--- src/rtl/dff_bank_multimode.sv ---
// WIDTH-bit register bank with complementary outputs, four update modes and
// change/stability tracking; all state moves on one selectable clock edge.
module dff_bank_multimode #(
  parameter int               WIDTH         = 8,
  parameter bit               NEGEDGE       = 1'b1,
  parameter logic [WIDTH-1:0] RESET_VAL     = '0,
  parameter logic [WIDTH-1:0] SET_VAL       = '1,
  parameter int               STABLE_CYCLES = 4
) (
  input  logic                                 clk,
  input  logic                                 reset,
  input  logic                                 set,
  input  logic [1:0]                           mode,
  input  logic [WIDTH-1:0]                     en,
  input  logic [WIDTH-1:0]                     d,
  input  logic                                 sin,
  output logic [WIDTH-1:0]                     q,
  output logic [WIDTH-1:0]                     qn,
  output logic                                 sout,
  output logic                                 changed,
  output logic                                 stable,
  output logic [$clog2(STABLE_CYCLES+1)-1:0]   stable_cnt
);

  localparam int            CW      = $clog2(STABLE_CYCLES + 1);
  localparam logic [CW-1:0] CNT_MAX = CW'(STABLE_CYCLES);

  logic [WIDTH-1:0] q_reg, q_next;
  logic [WIDTH-1:0] qn_reg, qn_next;
  logic [WIDTH-1:0] mode_next;
  logic             changed_reg, changed_next;
  logic             stable_reg, stable_next;
  logic [CW-1:0]    cnt_reg, cnt_next;
  logic             diff;

  // Per-bit next value for the selected mode; bit 0 takes sin when shifting.
  for (genvar gi = 0; gi < WIDTH; gi++) begin : g_bit
    logic shift_in;
    if (gi == 0) begin : g_lsb
      assign shift_in = sin;
    end else begin : g_upper
      assign shift_in = q_reg[gi-1];
    end
    assign mode_next[gi] = (mode == 2'b01) ? (en[gi] ? d[gi] : q_reg[gi]) :
                           (mode == 2'b10) ? (q_reg[gi] ^ (en[gi] & d[gi])) :
                           (mode == 2'b11) ? shift_in :
                                             q_reg[gi];
  end

  always_comb begin
    q_next       = set ? SET_VAL : mode_next;
    qn_next      = ~q_next;
    diff         = (q_next != q_reg);
    changed_next = diff;
    cnt_next     = '0;
    stable_next  = 1'b0;
    if (!diff) begin
      cnt_next    = (cnt_reg == CNT_MAX) ? cnt_reg : cnt_reg + CW'(1);
      stable_next = (cnt_next == CNT_MAX);
    end
  end

  // Same register body on whichever edge NEGEDGE selects.
  if (NEGEDGE) begin : g_neg
    always_ff @(negedge clk) begin
      if (reset) begin
        q_reg       <= RESET_VAL;
        qn_reg      <= ~RESET_VAL;
        changed_reg <= 1'b0;
        stable_reg  <= 1'b0;
        cnt_reg     <= '0;
      end else begin
        q_reg       <= q_next;
        qn_reg      <= qn_next;
        changed_reg <= changed_next;
        stable_reg  <= stable_next;
        cnt_reg     <= cnt_next;
      end
    end
  end else begin : g_pos
    always_ff @(posedge clk) begin
      if (reset) begin
        q_reg       <= RESET_VAL;
        qn_reg      <= ~RESET_VAL;
        changed_reg <= 1'b0;
        stable_reg  <= 1'b0;
        cnt_reg     <= '0;
      end else begin
        q_reg       <= q_next;
        qn_reg      <= qn_next;
        changed_reg <= changed_next;
        stable_reg  <= stable_next;
        cnt_reg     <= cnt_next;
      end
    end
  end

  assign q          = q_reg;
  assign qn         = qn_reg;
  assign sout       = q_reg[WIDTH-1];
  assign changed    = changed_reg;
  assign stable     = stable_reg;
  assign stable_cnt = cnt_reg;

endmodule

--- config.mk ---
export PLATFORM = asap7
export DESIGN_NAME = dff_bank_multimode
export DESIGN_NICKNAME = d
export VERILOG_FILES = /design/src/rtl/dff_bank_multimode.sv
export SDC_FILE = /design/constraint.sdc
export NUM_CORES = 1
export LEC_CHECK = 0
export BUFFER_PORTS_ARGS = -buffer_cell BUFx2_ASAP7_75t_R
export CAP_MARGIN = 20
export CORE_MARGIN = 0.75
export CORE_UTILIZATION = 57
export CORNER = BC
export DETAILED_ROUTE_END_ITERATION = 7
export PLACE_DENSITY_LB_ADDON = 0.2
export SLEW_MARGIN = 20
export SYNTH_ARGS = -nofsm -noshare
export SYNTH_HDL_FRONTEND = slang
export SYNTH_SLANG_ARGS = --single-unit
--- constraint.sdc ---
# times in ps, capacitances in fF
create_clock -name clk -period 304 [get_ports clk]
set_input_delay 30.4 -clock clk [delete_from_list [all_inputs] [get_ports clk]]
set_output_delay 30.4 -clock clk [all_outputs]
set_load 3 [all_outputs]
==> results of run 1 <==
metrics by stage:
step / worst slack, ps / util (%) / total power [mW] / setup TNS, ps
after CTS: -9.64 / 79.2 / 0.291 / -45.9
after global routing: -12.7 / 81.2 / 0.302 / -63.9
after global placement: -57.8 / 74.8 / 0.216 / -370
after detailed placement: -59.0 / 74.8 / 0.218 / -397
after floorplan: -35.7 / - / 0.187 / -173
final: -9.23 / 81.2 / 0.294 / -43.6
power groups by stage:
stage               logic [mW]  registers, mW  clock network (mW)
CTS                      0.108          0.113              0.0701
global route             0.116          0.114              0.0727
finish                   0.112          0.113              0.0696
detailed placement       0.100          0.117                   0
floorplan               0.0689          0.118                   0
global placement        0.0992          0.117                   0
routing by layer:
layer  up-vias  part of all wire (%)
M7           -                     0
M6           0                     0
M5           0                   3.7
M4          28                    11
M3         138                    52
M2         962                    33
M1         753                     -
cells in the mapped netlist, drive strengths merged, types with 4 or more instances:
| cell | n | area share, % |
|---|---|---|
| AO21 | 13 | 5.5 |
| INV | 39 | 8.3 |
| BUF | 6 | 3.4 |
| AND2 | 5 | 2.4 |
| NAND2 | 13 | 5.8 |
| XNOR2 | 9 | 6.9 |
| OA21 | 21 | 10 |
| OA211 | 9 | 5.0 |
| AND4 | 4 | 2.0 |
| AND3 | 13 | 5.8 |
| DFFLQN | 21 | 29 |
| NOR2 | 5 | 2.1 |
worst reg2reg max path, stage by stage, from the launching register on:
cell      delay, ps
DFFLQNx1         51
INVx1            14
BUFx3            14
AND4x1           19
AO221x1          14
OA211x2          21
XNOR2x2          22
AND5x2           34
AND3x2           22
repair_timing:
item,4_1_cts,5_1_grt
setup buffers,7,7
setup endpoints to repair,10,11
pin swaps,7,6
resized for setup,12,7
hold buffers,0,0
how the worst min path moves through the flow:
| stage | startpoint | endpoint | slack (ps) | cells after the start |
|---|---|---|---|---|
| 5_1_grt | stable_cnt[2]$_SDFF_NP0_ | stable$_SDFF_NP0_ | 67 | 2 |
| 4_1_cts | stable_cnt[2]$_SDFF_NP0_ | stable$_SDFF_NP0_ | 66 | 2 |
| 3_3_place_gp | stable_cnt[2]$_SDFF_NP0_ | stable$_SDFF_NP0_ | 69 | 2 |
| 2_1_floorplan | stable_cnt[2]$_SDFF_NP0_ | stable$_SDFF_NP0_ | 67 | 2 |
| 3_5_place_dp | stable_cnt[2]$_SDFF_NP0_ | stable$_SDFF_NP0_ | 70 | 2 |
| 6_report | stable_cnt[2]$_SDFF_NP0_ | stable$_SDFF_NP0_ | 64 | 2 |
layout by cell type, fill, tap and decap left out, types with 4 or more instances in the layout:
cell and n:
AND3x1 9, OA211x2 9, XNOR2x2 9, OA21x2 21
NAND2x1 12, NOR2x1 5, DFFLQNx1 21, INVx1 33
BUFx2 41, INVx2 5, AND3x2 4, AND2x2 4
AO21x1 13, BUFx3 35, AND4x1 4
cell type report:
class	instances	area share (%)
Multi-Input combinational cell	112	42.3
Tap cell	44	4.44
Inverter	39	6.25
Sequential cell	21	21.2
Clock buffer	4	1.56
Timing Repair Buffer	80	24.3
kinds of logic (layout without fill, tap and decap cells):
kind of cell / after synthesis / count (layout) / share of synthesized area [%]
buffers and inverters: 45 / 123 / 11.7
AND/OR/NAND/NOR: 47 / 47 / 22.1
flip-flops: 21 / 21 / 29.5
XOR/XNOR: 11 / 11 / 8.49
AO/OA/AOI/OAI: 54 / 54 / 28.3
==> results.yml, run 1 <==
global_routing:
  grt_pass1_vias: 1882
  top_usage_layer: "M3"
  grt_pass1_wl_um: 764
  grt_usage_pct: 10.3
  use_m4_pct: 2.78
  gr-usage-m3_pct: 23.6
  overflow: 0
  grt_max_degree: 13
  grt_use_m2_pct: 20.3
clocking:
  insertion_delay_ps: 36
  cts_tree: "done"
  clk_pin_slew_ps: 24
  cts_max_path_buffers: 2
  clock-sinks: 21
  cts_buffers: 3
  cts_root_buffer: "BUFx2"
  htreeDepth: 1
floorplan:
  die_area_um2: 56.8
  fp.dieH_um: 7.54
  placementRows: 22
  die_w_um: 7.54
  core-area_um2: 35.6
  ios: 44
  start_util_pct: 58.4
pwr:
  power.switching_mw: 0.0886
  leakage_nw: 18.9
  pwr-share-clk_pct: 23.7
  vdd_drop_max_mv: 3.54
  swShare_pct: 30.1
  power_density_nw_per_um2: 10200
  seqPwrFrac_pct: 38.4
  power_frac_comb_pct: 37.9
  intPower_mw: 0.206
setup_path:
  endpoint: "stable_cnt[0]$_SDFF_NP0_"
  cp-start-kind: "primary input"
  worstSetupPathType: "in2reg"
  r2r_start: "q[0]$_SDFF_NP0_"
  reg2regPathDepth: 8
  cp.depth: 9
  reg2reg_slack_ps: 95
  cp_slowest_cell: "AND5x2"
  slowest_delay_ps: 29
  path_max_fanout: 8
  cpMostUsedCell: "BUFx12f"
  endpoint_kind: "register"
  cp.arrival_ps: 199
  cp-startpoint: "mode[1]"
  crit_family: "simple AND/OR/NAND/NOR gates"
  critical_path.cell_chain: "BUFx12f -> BUFx12f -> AND3x1 -> OA21x2 -> OA211x2 -> OR4x1 -> AOI211x1 -> AND5x2 -> AND3x2"
  worstPathRequired_ps: 189
  cp_num_buf_inv: 2
  regToRegEndpoint: "stable_cnt[0]$_SDFF_NP0_"
final_layout:
  stdcell_area_um2: 28.9
  final_nets: 279
  multi_input_area_um2: 12.2
  layoutNonFillerInstCount: 300
  syn_to_final_growth_pct: 39.1
  nFillCells: 188
  regArea_um2: 6.12
  n_antenna_cell: 0
  drive_gt1_share_pct: 57.0
place:
  place.gp.congestion: 0.532
  dpl_cell_area_um2: 26.6
  dp_hpwl_um: 348
  dp_cells: 282
  port_buffers: 43
outcome:
  failed_checks: "negative setup slack"
  status: "finished, violations left"
synth:
  synthesis.area_um2: 20.8
  syn_nets: 200
  ys_warn_count: 1
  async_flop_share_pct: 0
  synthCells: 178
  synthFlopType: "DFFLQNx1"
  netlist-cell-type-count: 31
  yosysSeqAreaShare_pct: 29.5
  ys_ff_latch: 21
  avgSynthCellArea_um2: 0.117
route:
  route.m3.wl_um: 241
  drt_iter0_drc: 44
  wire_per_inst_um: 1.54
  wl_m2_um: 152
  firstDrtPassIters: 2
  m4_length_um: 51
  routed_via_density: 6.27
  ant_nets: 0
  routed_wl_um: 462
  vias: 1881
  drcViolationCount: 0
timing:
  rsz0062_at_grt: "true"
  skew_ps: 2.77
  tightestPinTransition_ps: 34.5
  hold_violations: 0
  holdWs_ps: 63.7
  setup_violations: 5
  finalWorstSetupSlack_ps: -9.23
  drv_slew: 0
  slew_headroom_pct: 89.2
job:
  cap_violations: 0
worst_hold_path:
  hold_path_class: "reg2reg"
Power figures use the tool's default switching activity.
==> run 2: changes to the inputs <==
ABC_CLOCK_PERIOD_IN_PS = 304   (was not set)
CORE_MARGIN = not set   (was 0.75)
TNS_END_PERCENT = 5   (was not set)
==> run 2 against run 1 <==
Against the previous run: the flow still finishes with violations (negative setup slack); final area shrank 2.2%; sequential share of layout area grew 0.58 points; register-to-register slack gained 7 ps; first-iteration DRC count grew 23%; core utilization shrank 1.8 points; non-clock buffer count shrank 8; flip-flop and latch count is the same; via count shrank 3.5%; die area grew 14%; final cell count shrank 2.7%; clock power shrank 30%; global-route usage shrank 1.7 points; critical path type unchanged; critical endpoint unchanged.
==> results.yml, run 2 (synthesis gave the netlist of run 1 again) <==
outcome:
  status: "finished, violations left"
  failed_checks: "negative setup slack"
timing:
  rsz0062_at_grt: "true"
  setup_violations: 5
  hold_violations: 0
  slew_headroom_pct: 89.4
  skew_ps: 2.50
  drv_slew: 0
  tightestPinTransition_ps: 33.8
  finalWorstSetupSlack_ps: -12.2
pwr:
  swShare_pct: 31.2
  intPower_mw: 0.186
  leakage_nw: 18.2
  vdd_drop_max_mv: 3.01
  power_frac_comb_pct: 39.8
  power.total_mw: 0.271
  pwr-share-clk_pct: 18.0
  power.switching_mw: 0.0844
  power_density_nw_per_um2: 9570
  seqPwrFrac_pct: 42.2
final_layout:
  n_antenna_cell: 0
  nFillCells: 195
  final_nets: 271
  drive_gt1_share_pct: 56.5
  final_cell_mix: "BUFx2 (37), INVx1 (33), BUFx3 (30), OA21x2 (21), DFFLQNx1 (19)"
  final_common_cell: "BUFx2"
  layoutNonFillerInstCount: 292
  syn_to_final_growth_pct: 36.0
setup_path:
  path_max_fanout: 5
  worstSetupPathType: "in2reg"
  endpoint_kind: "register"
  worstPathRequired_ps: 188
  cp.arrival_ps: 201
  cp-start-kind: "primary input"
floorplan:
  ios: 44
  fp.dieH_um: 8.04
  die_w_um: 8.04
  placementRows: 22
  core-area_um2: 35.6
  die_area_um2: 64.6
  start_util_pct: 58.4
clocking:
  cts_max_path_buffers: 2
  cts_root_buffer: "BUFx2"
  clk_pin_slew_ps: 22
  cts_tree: "done"
  postCtsHoldBufs: 0
  clock-sinks: 21
  htreeDepth: 1
  cts_buffers: 3
  insertion_delay_ps: 35
place:
  dp_cells: 283
  place.gp.congestion: 0.502
  dp_hpwl_um: 353
  port_buffers: 43
global_routing:
  overflow: 0
  grt_max_degree: 12
  grt_pass1_vias: 1737
  grt_pass1_wl_um: 727
  grt_usage_pct: 8.58
route:
  routed_wl_um: 428
  routed_via_density: 6.22
  drt_iter0_drc: 54
  drcViolationCount: 0
  firstDrtPassIters: 4
  ant_nets: 0
  vias: 1815
  wire_per_inst_um: 1.47
job:
  cap_violations: 0
worst_hold_path:
  hold_path_class: "reg2reg"
[run 2: cell count changes in the layout (fill, tap and decap cells not counted)]
cell / delta
DFFLQNx1: -2
DFFLQNx2: +2
BUFx2: -4
BUFx6f: +2
BUFx3: -5
BUFx12: -1
[run 2: power by group through the flow]
stage	combinational, mW	sequential [mW]	clock (mW)
finish	0.108	0.114	0.0488
detailed placement	0.101	0.117	0
global route	0.112	0.115	0.0536
floorplan	0.0689	0.118	0
CTS	0.105	0.114	0.0505
global placement	0.100	0.117	0
[run 2: metal layers]
| metal | vias up | GRT usage [%] | routed length (um) |
|---|---|---|---|
| M4 | 27 | 3.08 | 45 |
| M1 | 737 | - | - |
| M5 | 0 | 3.37 | 18 |
| M6 | 0 | 0 | 0 |
| M3 | 114 | 18.5 | 220 |
| M7 | - | 0 | 0 |
| M2 | 937 | 16.8 | 144 |
[run 2: area by class of cell]
type                            count  area [um^2]  area share (%)
Inverter                           39         1.81            6.39
Multi-Input combinational cell    112         12.2            43.2
Clock buffer                        4        0.292            1.03
Timing Repair Buffer               72         6.52            23.0
Sequential cell                    21         6.15            21.8
Tap cell                           44         1.28            4.54
[run 2: path summary, 6_finish.rpt]
kind                                                from                        to  slack (ps)  depth (start not counted)
worst max-delay path                             mode[1]  stable_cnt[0]$_SDFF_NP0_         -12                          9
worst min-delay path            stable_cnt[2]$_SDFF_NP0_         stable$_SDFF_NP0_          69                          2
worst max register to register           q[4]$_SDFF_NP0_  stable_cnt[0]$_SDFF_NP0_         102                          8
worst min register to register  stable_cnt[2]$_SDFF_NP0_         stable$_SDFF_NP0_          69                          2
[run 2: critical path, cell delays in order]
cell and delay [ps]:
BUFx12f 11, BUFx12f 13, AND3x1 13, OA21x2 17, OA211x2 24, OR4x1 26
AOI211x1 12, AND5x2 29, AND3x2 22
[run 2: what timing repair did]
action | CTS | global route
gates resized for setup | 17 | 8
cloned | 0 | 0
setup buffers | 2 | 3
pin swaps | 7 | 6
endpoints found under the setup margin | 11 | 14
[run 2: through the flow]
stage	cell area, um^2	utilization [%]	setup slack, ps	hold WS, ps	TNS [ps]
after CTS	27.9	78.3	-12.6	69.2	-60.4
after global routing	28.3	79.4	-14.6	71.9	-78.4
after detailed placement	26.8	75.4	-62.3	70.9	-421
after global placement	26.8	75.4	-60.5	69.1	-399
after floorplan	20.8	-	-35.7	67.1	-173
final	28.3	79.4	-12.2	68.9	-57.1
